`src/rtl/unstriping.sv`:
```
// Four-lane receive un-striper: buffers whole symbol sets and re-serializes them lane 0..3 with STP/END framing.
// Optional build macro UNSTRIPING_SKP_DROP_EN suppresses SKP (8'h1C) bytes in their output slot.
module unstriping (
  input  logic       clk,
  input  logic       reset,
  input  logic       validIn,
  input  logic [7:0] RL0,
  input  logic [7:0] RL1,
  input  logic [7:0] RL2,
  input  logic [7:0] RL3,
  output logic       ready,
  output logic [7:0] toDemux,
  output logic       validOut,
  output logic       inPacket,
  output logic       overflow
);

  localparam logic [7:0] IDLE_SYM = 8'h7C;
  localparam logic [7:0] STP_SYM  = 8'hFB;
  localparam logic [7:0] END_SYM  = 8'hFD;
  localparam logic [7:0] SKP_SYM  = 8'h1C;

  typedef enum logic [1:0] {
    S_IDLE  = 2'd0,
    S_LANE1 = 2'd1,
    S_LANE2 = 2'd2,
    S_LANE3 = 2'd3
  } state_t;

  logic [31:0] set_buf_r [2];
  logic        wr_ptr_r;
  logic        rd_ptr_r;
  logic [1:0]  count_r;
  logic [31:0] shift_r;
  logic        pkt_r;
  state_t      state_r;
  state_t      state_nxt_s;

  logic        push_s;
  logic        pop_s;
  logic [7:0]  lane_byte_s;
  logic        slot_valid_s;
  logic        is_skp_s;
  logic        emit_valid_s;
  logic [7:0]  emit_byte_s;
  logic        emit_pkt_s;
  logic        pkt_nxt_s;

  // ready looks only at occupancy, so a full buffer refuses even when a pop happens on the same edge
  assign ready  = !reset && (count_r < 2'd2);
  assign push_s = validIn && ready;

  // Set buffer storage, pointers and occupancy
  always_ff @(posedge clk) begin
    if (reset) begin
      set_buf_r[0] <= 32'h0000_0000;
      set_buf_r[1] <= 32'h0000_0000;
      wr_ptr_r     <= 1'b0;
      rd_ptr_r     <= 1'b0;
      count_r      <= 2'd0;
    end else begin
      if (push_s) begin
        set_buf_r[wr_ptr_r] <= {RL3, RL2, RL1, RL0};
        wr_ptr_r            <= ~wr_ptr_r;
      end
      if (pop_s) begin
        rd_ptr_r <= ~rd_ptr_r;
      end
      case ({push_s, pop_s})
        2'b10:   count_r <= count_r + 2'd1;
        2'b01:   count_r <= count_r - 2'd1;
        default: count_r <= count_r;
      endcase
    end
  end

  // Serializer state register
  always_ff @(posedge clk) begin
    if (reset) begin
      state_r <= S_IDLE;
    end else begin
      state_r <= state_nxt_s;
    end
  end

  // Serializer next-state logic
  always_comb begin
    state_nxt_s = state_r;
    case (state_r)
      S_IDLE: begin
        if (count_r != 2'd0) begin
          state_nxt_s = S_LANE1;
        end else begin
          state_nxt_s = S_IDLE;
        end
      end
      S_LANE1: state_nxt_s = S_LANE2;
      S_LANE2: state_nxt_s = S_LANE3;
      S_LANE3: state_nxt_s = S_IDLE;
      default: state_nxt_s = S_IDLE;
    endcase
  end

  // Serializer slot outputs: lane 0 comes straight from the buffer head, lanes 1..3 from the shift register
  always_comb begin
    pop_s        = 1'b0;
    lane_byte_s  = IDLE_SYM;
    slot_valid_s = 1'b0;
    case (state_r)
      S_IDLE: begin
        if (count_r != 2'd0) begin
          pop_s        = 1'b1;
          lane_byte_s  = set_buf_r[rd_ptr_r][7:0];
          slot_valid_s = 1'b1;
        end else begin
          pop_s        = 1'b0;
          lane_byte_s  = IDLE_SYM;
          slot_valid_s = 1'b0;
        end
      end
      S_LANE1: begin
        lane_byte_s  = shift_r[15:8];
        slot_valid_s = 1'b1;
      end
      S_LANE2: begin
        lane_byte_s  = shift_r[23:16];
        slot_valid_s = 1'b1;
      end
      S_LANE3: begin
        lane_byte_s  = shift_r[31:24];
        slot_valid_s = 1'b1;
      end
      default: begin
        pop_s        = 1'b0;
        lane_byte_s  = IDLE_SYM;
        slot_valid_s = 1'b0;
      end
    endcase
  end

  // Shift register holds the set being emitted
  always_ff @(posedge clk) begin
    if (reset) begin
      shift_r <= 32'h0000_0000;
    end else if (pop_s) begin
      shift_r <= set_buf_r[rd_ptr_r];
    end else begin
      shift_r <= shift_r;
    end
  end

  // SKP suppression keeps the slot but blanks it, so it also never touches framing
  always_comb begin
`ifdef UNSTRIPING_SKP_DROP_EN
    is_skp_s = (lane_byte_s == SKP_SYM);
`else
    is_skp_s = 1'b0;
`endif
    emit_valid_s = slot_valid_s && !is_skp_s;
    if (emit_valid_s) begin
      emit_byte_s = lane_byte_s;
    end else begin
      emit_byte_s = IDLE_SYM;
    end
  end

  // Framing: STP itself is outside the packet, END itself is inside
  always_comb begin
    pkt_nxt_s  = pkt_r;
    emit_pkt_s = 1'b0;
    if (emit_valid_s) begin
      if (pkt_r) begin
        emit_pkt_s = 1'b1;
        if (emit_byte_s == END_SYM) begin
          pkt_nxt_s = 1'b0;
        end else begin
          pkt_nxt_s = 1'b1;
        end
      end else begin
        emit_pkt_s = 1'b0;
        if (emit_byte_s == STP_SYM) begin
          pkt_nxt_s = 1'b1;
        end else begin
          pkt_nxt_s = 1'b0;
        end
      end
    end else begin
      emit_pkt_s = 1'b0;
      pkt_nxt_s  = pkt_r;
    end
  end

  // Registered outputs, packet state and sticky overflow
  always_ff @(posedge clk) begin
    if (reset) begin
      toDemux  <= IDLE_SYM;
      validOut <= 1'b0;
      inPacket <= 1'b0;
      pkt_r    <= 1'b0;
      overflow <= 1'b0;
    end else begin
      toDemux  <= emit_byte_s;
      validOut <= emit_valid_s;
      inPacket <= emit_pkt_s;
      pkt_r    <= pkt_nxt_s;
      overflow <= overflow | (validIn && !ready);
    end
  end

endmodule
```
`config.mk`:
```
export PLATFORM = asap7
export DESIGN_NAME = unstriping
export DESIGN_NICKNAME = d
export VERILOG_FILES = /design/src/rtl/unstriping.sv
export SDC_FILE = /design/constraint.sdc
export NUM_CORES = 1
export LEC_CHECK = 0
export BUFFER_PORTS_ARGS = -buffer_cell BUFx2_ASAP7_75t_R
export CORE_MARGIN = 1.5
export CORE_UTILIZATION = 55
export CORNER = BC
export CTS_CLUSTER_SIZE = 25
export DETAILED_ROUTE_END_ITERATION = 10
export MAX_ROUTING_LAYER = M5
export PLACE_DENSITY_LB_ADDON = 0.05
export SLEW_MARGIN = 0
export SYNTH_ARGS = -nofsm -noshare
export SYNTH_HDL_FRONTEND = slang
export SYNTH_SLANG_ARGS = --single-unit
```
`constraint.sdc`:
```
# times in ps, capacitances in fF
create_clock -name clk -period 210 [get_ports clk]
set_input_delay 21 -clock clk [delete_from_list [all_inputs] [get_ports clk]]
set_output_delay 21 -clock clk [all_outputs]
set_load 3 [all_outputs]
```
==> results.toml, run 1 <==
[run_status]
status = "complete, no violations"

[synth]
ys.flop_type = "DFFHQNx1"
yosysMostFrequentCell = "DFFHQNx1"
yosysTopAreaCell = "DFFHQNx1"
synth_commonest_cells = "DFFHQNx1 (107), INVx1 (51), AO21x1 (49), OAI21x1 (37), OR3x1 (37)"
netlist-cell-type-count = 29
synthArstFlopShare = 0
synth_area_sq_um = 68.0
avgSynthCellArea_sq_um = 0.138
syn-num-nets = 528
yosysSeqAreaShare = 0.459
synthCells = 493
synth_top_area_frac = 0.459
ys_ff_latch = 107
yosys_warnings = 1
synthTopCellsByArea = "DFFHQNx1 (46%), OAI21x1 (6.4%), AO21x1 (6.3%), AOI211x1 (6.2%), OA21x2 (5.4%)"

[hold_path]
hold_path.class = "input port to flop"

[critical_path]
critPathBufInv = 2
r2r_end = "pkt_r"
endpoint = "pkt_r"
reg2regPathDepth = 7
r2r-start = "state_r[0]"
path_max_fanout = 11
crit_cells = 7
crit_path_end_kind = "flop"
crit_start = "state_r[0]"
slowest_stage = "DFFHQNx1"
max_stage_delay_ps = 44
crit_family = "simple AND/OR/NAND/NOR gates"
crit_type = "flop to flop"
cp-start-kind = "flop"
worstPathRequired_ps = 262
r2r_setup_slack_ps = 10
crit_chain = "BUFx6f -> INVx2 -> AND2x2 -> AOI221x1 -> OR3x1 -> OR5x1 -> AO32x1"
worstPathArrival_ps = 252

[timing]
tightest_slew_ps = 262
fmax_ghz = 5.00
fin_crit_ps = 200
maxSlewHeadroom = 0.180
maxSlewViolCount = 0
setup_violations = 0
hold_violations = 0
rsz0062_at_grt = "false"
timing.hold.ws_ps = 4.25
fin_crit_sh = 0.953
fin_tns_setup_ps = 0
fin_skew_ps = 3.72

[routing]
drt_iter0_drc = 103
routed-wl-m3_um = 544
routed_wl_um = 1200
vias_per_cell = 6.62
routedLengthm2_um = 535
detail-route-antenna-nets = 0
dr.pass1.iters = 3
m4_length_um = 80
routedWlPerCell_um = 1.75
drc_errors = 0
via_count = 4527

[clock_network]
h-tree-depth = 3
cts_tree = "done"
clk_pin_slew_worst_paths_ps = 23
clock-sinks = 107
cts_buffers = 9
clk_latency_ps = 50
clk_path_buf_depth = 2
root_buffer = "BUFx4"

[floorplanning]
core-area_sq_um = 120
die_y_um = 14.1
die_area_sq_um = 199
rows = 40
io_pins = 47
start_util = 0.568
die_w_um = 14.1

[placement]
gp_congestion = 0.587
hpwlAfterDp_um = 814
port_buffers = 46

[flow_run]
cap_violations = 0

[final_layout]
nets = 634
drive_above_1_share = 0.449
final_core_util = 0.675
syn2layout_area_growth_pct = 18.8
antenna_cells = 0

[global_routing]
grt_max_degree = 98
grt.overflow.total = 0
track_usage = 0.0999
grt_pass1_vias = 4290
grt_pass1_wl_um = 2010

[power_and_ir_drop]
p_total_uw = 2630
power_density_nw_per_um2 = 32600
ir_drop_mv = 20.8
p_leak_uw = 0.0512
## power by group
| group | internal [uW] | switching, uW |
|---|---|---|
| clock network | 252 | 275 |
| registers | 1020 | 99.3 |
| logic | 500 | 484 |
| total | 1770 | 857 |
## cell usage in the layout (no fill, tap or decap)
cell	instances
NOR2x1	7
NOR3x1	1
OA211x2	26
AND2x2	21
BUFx4	9
INVx2	2
CKINVDCx6p67	1
BUFx6f	8
AOI22x1	2
OR3x1	37
BUFx2	112
DFFHQNx2	1
AND2x4	1
NAND2x1	8
AOI211x1	24
BUFx24	1
OAI22x1	1
AND3x1	5
OR5x1	1
DFFHQNx1	106
AO32x1	3
AO21x1	49
CKINVDCx5p33	2
OAI21x1	37
NAND2x2	2
OA21x2	36
XNOR2x2	3
OR2x2	26
INVx1	50
AOI221x1	1
OA222x2	1
BUFx3	16
NAND3x1	1
OA221x2	1
BUFx12	2
## routing by layer
metal / track usage / vias to the layer above / share of wire
M1: - / 1896 / -
M6: - / 0 / 0
M4: 0.0261 / 29 / 0.067
M2: 0.189 / 2421 / 0.45
M7: - / - / 0
M5: 0.0206 / 0 / 0.032
M3: 0.141 / 181 / 0.45
## final cells by class
type | instances | area, sq um
Fill cell | 656 | 38.8
Multi-Input combinational cell | 294 | 31.4
Sequential cell | 107 | 31.2
Timing Repair Buffer | 135 | 10.7
Tap cell | 80 | 2.33
Inverter | 52 | 2.30
Clock buffer | 13 | 1.90
Clock inverter | 3 | 0.991
## registers in the layout, indices dropped and copies added (netlist names), named ones only
signal / count
pkt_r: 1
toDemux: 8
validOut: 1
state_r: 2
overflow: 1
shift_r: 24
count_r: 2
set_buf_r: 64
inPacket: 1
wr_ptr_r: 1
rd_ptr_r: 1
## how the worst min path moves through the flow
| stage | startpoint | end | slack [ps] | depth (start not counted) |
|---|---|---|---|---|
| 5_1_grt | reset | toDemux[4] | 3 | 4 |
| 6_report | reset | toDemux[3] | 4 | 4 |
| 2_1_floorplan | RL1[2] | set_buf_r[0][10] | 25 | 1 |
| 4_1_cts | reset | toDemux[3] | 3 | 4 |
| 3_3_place_gp | RL1[5] | set_buf_r[0][13] | 38 | 2 |
| 3_5_place_dp | RL2[4] | set_buf_r[0][20] | 38 | 2 |
## kinds of logic (layout without fill, tap and decap cells)
family	Yosys count	after routing	synth area share
buffers and inverters	92	203	0.0794
XOR/XNOR	3	3	0.00708
AND/OR/NAND/NOR	110	110	0.147
AO/OA/AOI/OAI	181	181	0.308
flip-flops	107	107	0.459
## tightest hold or removal path, cell delays in order
cell,delay (ps)
BUFx2,12
INVx1,7
BUFx3,18
OAI21x1,8
## through the flow
stage,instance area (sq um),setup slack [ps],std cells
after detailed placement,73.1,-7.34,603
after floorplan,68.0,5.31,493
final,80.8,9.89,684
after global placement,73.1,-4.20,603
after global routing,80.8,5.77,684
after CTS,80.7,6.01,684
## repair_timing
item,CTS,global route
setup buffers,0,0
resized for setup,1,1
hold buffers,65,0
hold endpoints to repair,65,0
setup endpoints to repair,1,1
Power figures use the tool's default switching activity.
==> run 2, diff against run 1 <==
Settings changed: CTS_BUF_LIST from default to BUFx4_ASAP7_75t_R BUFx8_ASAP7_75t_R.
==> run 2 against run 1 <==
  * Global-route usage about the same
  * Via count decreased by 0.53%
  * Fmax about the same
  * Final cell count unchanged
  * Combinational power about the same
  * Non-clock buffer count unchanged
  * Worst setup slack improved by 0.19 ps
  * Sequential power about the same
  * Clock power decreased by 22%
  * Critical path type unchanged
  * Critical endpoint unchanged
==> results.toml, run 2 (synthesis gave the netlist of run 1 again) <==
[placement]
dp_slack_ps = -7.34
dp_cells = 603
port_buffers = 46
gp_congestion = 0.587
hpwlAfterDp_um = 814

[clock_network]
root_buffer = "BUFx4"
clk_pin_slew_worst_paths_ps = 23
h-tree-depth = 3
clk_path_buf_depth = 2
clock-sinks = 107
clk_latency_ps = 51
post-cts-setup-buffers = 0
cts_buffers = 9
cts_tree = "done"

[critical_path]
worstPathRequired_ps = 262
cp-start-kind = "flop"
reg2regPathDepth = 7
crit_path_end_kind = "flop"
worstPathArrival_ps = 252
r2r_end = "pkt_r"
crit_type = "flop to flop"
r2r-start = "state_r[0]"
r2r_setup_slack_ps = 10
path_max_fanout = 11

[final_layout]
largest_register = "set_buf_r"
antenna_cells = 0
syn2layout_area_growth_pct = 17.9
layoutNonFillerInstCount = 684
layout_commonest_cell = "BUFx2"
nets = 634
final_cell_mix = "BUFx2 (111), DFFHQNx1 (106), INVx1 (50), AO21x1 (49)"
reg_top3 = "set_buf_r x64, shift_r x24, toDemux x8"
largest_register_ffs = 64
drive_above_1_share = 0.449

[routing]
dr.pass1.iters = 3
drc_errors = 0
drt_iter0_drc = 91
via_count = 4503
routedLengthm2_um = 539
detail-route-antenna-nets = 0
routedWlPerCell_um = 1.75
m4_length_um = 75
routed_wl_um = 1200
routed-wl-m3_um = 543
vias_per_cell = 6.58

[timing]
hold_violations = 0
rsz0062_at_grt = "false"
maxSlewViolCount = 0
fin_crit_sh = 0.952
fin_skew_ps = 3.86
layout_setup_ws_ps = 10.1
tightest_slew_ps = 224
fin_crit_ps = 200
setup_violations = 0
maxSlewHeadroom = 0.299
fmax_ghz = 5.00

[floorplanning]
die_w_um = 14.1
die_area_sq_um = 199
core-area_sq_um = 120
io_pins = 47
rows = 40
start_util = 0.568
die_y_um = 14.1

[hold_path]
hold_path.class = "input port to flop"
min_from = "reset"
min_to = "toDemux[3]"
min_delay_path_depth = 4

[power_and_ir_drop]
ir_drop_mv = 18.4
p_leak_uw = 0.0505
power_density_nw_per_um2 = 31400

[global_routing]
grt_pass1_wl_um = 2010
track_usage = 0.100
grt_pass1_vias = 4297
grt.overflow.total = 0
grt_max_degree = 98

[run_status]
status = "complete, no violations"

[flow_run]
cap_violations = 0
run 2: cell count changes in the layout (fill, tap and decap cells not counted):
cell    before  now
BUFx12       2    0
BUFx2      112  111
BUFx24       1    0
BUFx4        9   10
INVx2        2    4
INVx4        0    1
run 2: per-stage QoR:
stage / utilization / setup TNS, ps / hold WS [ps] / total power, uW / cell area [sq um]
floorplan: - / 0 / 24.6 / 1950 / 68.0
global placement: 0.611 / -4.20 / 37.6 / 2110 / 73.1
detailed placement: 0.611 / -7.34 / 37.7 / 2110 / 73.1
CTS: 0.670 / 0 / 2.47 / 2520 / 80.1
global route: 0.670 / 0 / 2.73 / 2600 / 80.1
finish: 0.670 / 0 / 3.94 / 2520 / 80.1
run 2: what timing repair did:
action,4_1_cts,5_1_grt
resized for setup,1,1
hold endpoints to repair,65,0
setup endpoints to repair,1,1
hold buffers,65,0
cloned,0,0
run 2: layer usage:
metal,vias to the layer above,part of all wire,track usage
M7,-,0,-
M6,0,0,-
M5,0,0.032,0.0206
M4,31,0.063,0.0273
M3,172,0.45,0.141
M2,2404,0.45,0.188
M1,1896,-,-
run 2: layout make-up:
type | instances | area, sq um
fill | 660 | 39.5
multi-input combinational | 294 | 31.4
sequential | 107 | 31.2
timing repair buffer | 135 | 10.7
tap | 80 | 2.33
inverter | 52 | 2.30
clock inverter | 6 | 1.20
clock buffer | 10 | 1.02
run 2: how the worst max path moves through the flow:
stage,start,end,cells past startpoint
6_report,state_r[0],pkt_r,7
4_1_cts,flop,pkt_r,6
3_5_place_dp,flop,pkt_r,6
3_3_place_gp,flop,pkt_r,6
5_1_grt,state_r[0],pkt_r,7
2_1_floorplan,state_r[0],pkt_r,7
run 2: power breakdown:
part           internal [uW]  switching, uW
clock network            136            275
registers               1020           99.6
logic                    499            483
run 2: critical path, stage by stage, from the launching register on:
cell      delay, ps
DFFHQNx1         44
BUFx6f           20
INVx2            16
AND2x2           25
AOI221x1         18
OR3x1            26
OR5x1            28
AO32x1           23
==> run 3, diff against run 2 <==
Settings changed: CORE_UTILIZATION 55 to 50.
==> run 3 against run 2 <==
  * Die area grew 7.8%
  * Total power down 0.24%
  * Wire length increased by 2.7%
  * Fmax down 3.2%
  * Critical path depth stayed put
  * Final cell count grew 0.73%
  * Register-to-register slack worse by 7 ps
  * Sequential share of layout area grew 0.15 points
  * Utilization down 6.4 points
==> results.toml, run 3 (synthesis gave the netlist of run 1 again) <==
[run_status]
status = "complete, no violations"

[placement]
dpl_cell_area_sq_um = 73.5
port_buffers = 46
gp_congestion = 0.554
hpwlAfterDp_um = 841

[critical_path]
slowest_stage = "DFFHQNx1"
r2r_end = "pkt_r"
critPathBufInv = 1
cpMostUsedCell = "AO32x1"
r2r_setup_slack_ps = 3
worstPathRequired_ps = 259
reg2regPathDepth = 7
crit_path_end_kind = "flop"
crit_type = "flop to flop"
crit_chain = "BUFx3 -> AND2x2 -> AO21x1 -> AO32x1 -> OR3x1 -> OR5x1 -> AO32x1"
cp-start-kind = "flop"
path_max_fanout = 5
max_stage_delay_ps = 48
worstPathArrival_ps = 256
crit_family = "simple AND/OR/NAND/NOR gates"

[global_routing]
grt_pass1_vias = 4311
track_usage = 0.0950
grt_max_degree = 91
grt.overflow.total = 0
grt_pass1_wl_um = 2030

[hold_path]
min_to = "toDemux[4]"
hold_path.class = "input port to flop"
min_delay_path_depth = 4
min_from = "reset"

[final_layout]
layout_commonest_cell = "BUFx2"
nets = 636
fin_area_sq_um = 79.8
syn2layout_area_growth_pct = 17.4
largest_register = "set_buf_r"
fillers = 745
reg_top3 = "set_buf_r x64, shift_r x24, toDemux x8"
drive_above_1_share = 0.448
antenna_cells = 0
final_cell_mix = "BUFx2 (111), DFFHQNx1 (107), INVx1 (50), AO21x1 (49)"
largest_register_ffs = 64

[floorplanning]
die_w_um = 14.7
start_util = 0.516
core-area_sq_um = 132
die_y_um = 14.7
io_pins = 47
rows = 42
die_area_sq_um = 215

[routing]
routed_wl_um = 1230
drc_errors = 0
drt_iter0_drc = 102
detail-route-antenna-nets = 0
vias_per_cell = 6.56
dr.pass1.iters = 4
via_count = 4521
routedWlPerCell_um = 1.78

[clock_network]
cts_buffers = 9
post-cts-setup-buffers = 0
cts_tree = "done"
clk_path_buf_depth = 2
clk_pin_slew_worst_paths_ps = 22
clock-sinks = 107
clk_latency_ps = 50
h-tree-depth = 3
root_buffer = "BUFx4"

[timing]
maxSlewViolCount = 0
rsz0062_at_grt = "false"
setup_violations = 0
tightest_slew_ps = 211
fin_crit_ps = 207
maxSlewHeadroom = 0.340
fin_skew_ps = 3.65
hold_violations = 0
fin_tns_setup_ps = 0
fmax_ghz = 4.84
fin_crit_sh = 0.984

[power_and_ir_drop]
p_leak_uw = 0.0506
ir_drop_mv = 8.26
power_density_nw_per_um2 = 31500

[flow_run]
cap_violations = 0
-- run 3: cell type report --
class	instances	area, sq um	area share
multi-input combinational	294	31.4	0.393
sequential	107	31.2	0.391
timing repair buffer	137	10.9	0.137
tap	84	2.45	0.0307
inverter	52	2.30	0.0289
clock buffer	13	1.40	0.0176
clock inverter	2	0.146	0.00183
-- run 3: report_power, final --
group	leakage, uW	internal (uW)	switching (uW)
combinational	0.0321	501	485
clock	0.00116	162	242
sequential	0.0173	1020	97.8
total	0.0506	1680	825
-- run 3: worst max-delay path by stage --
| stage | slack (ps) | cells after the start | from | end |
|---|---|---|---|---|
| final | 3 | 7 | flop | pkt_r |
| after global routing | 0.08 | 7 | flop | pkt_r |
| after CTS | 5 | 6 | flop | pkt_r |
| after detailed placement | 3 | 6 | flop | pkt_r |
| after global placement | 6 | 6 | flop | pkt_r |
| after floorplan | 5 | 7 | state_r[0] | pkt_r |
-- run 3: metal layers --
metal / vias up / routed length, um / track usage
M7: - / 0 / -
M6: 0 / 0 / -
M5: 0 / 34 / 0.0221
M4: 31 / 70 / 0.0209
M3: 183 / 558 / 0.136
M2: 2408 / 565 / 0.178
M1: 1899 / - / -
-- run 3: worst min-delay path: stages --
cell and delay, ps:
BUFx2 12, INVx1 7, BUFx3 18, OAI21x1 7
-- run 3: what timing repair did --
action,CTS,global route
hold buffers,65,0
gates resized for setup,0,1
endpoints found under the setup margin,0,1
endpoints found under the hold margin,65,0
-- run 3: stage by stage --
step	hold slack, ps	std cells	util	power (uW)	worst slack (ps)
6_report	3.80	689	0.606	2510	3.43
5_1_grt	1.44	689	0.606	2600	0.0832
4_1_cts	2.48	689	0.606	2520	5.19
3_5_place_dp	37.8	609	0.558	2110	2.50
3_3_place_gp	37.6	609	0.558	2110	5.71
2_1_floorplan	24.6	493	-	1950	5.31
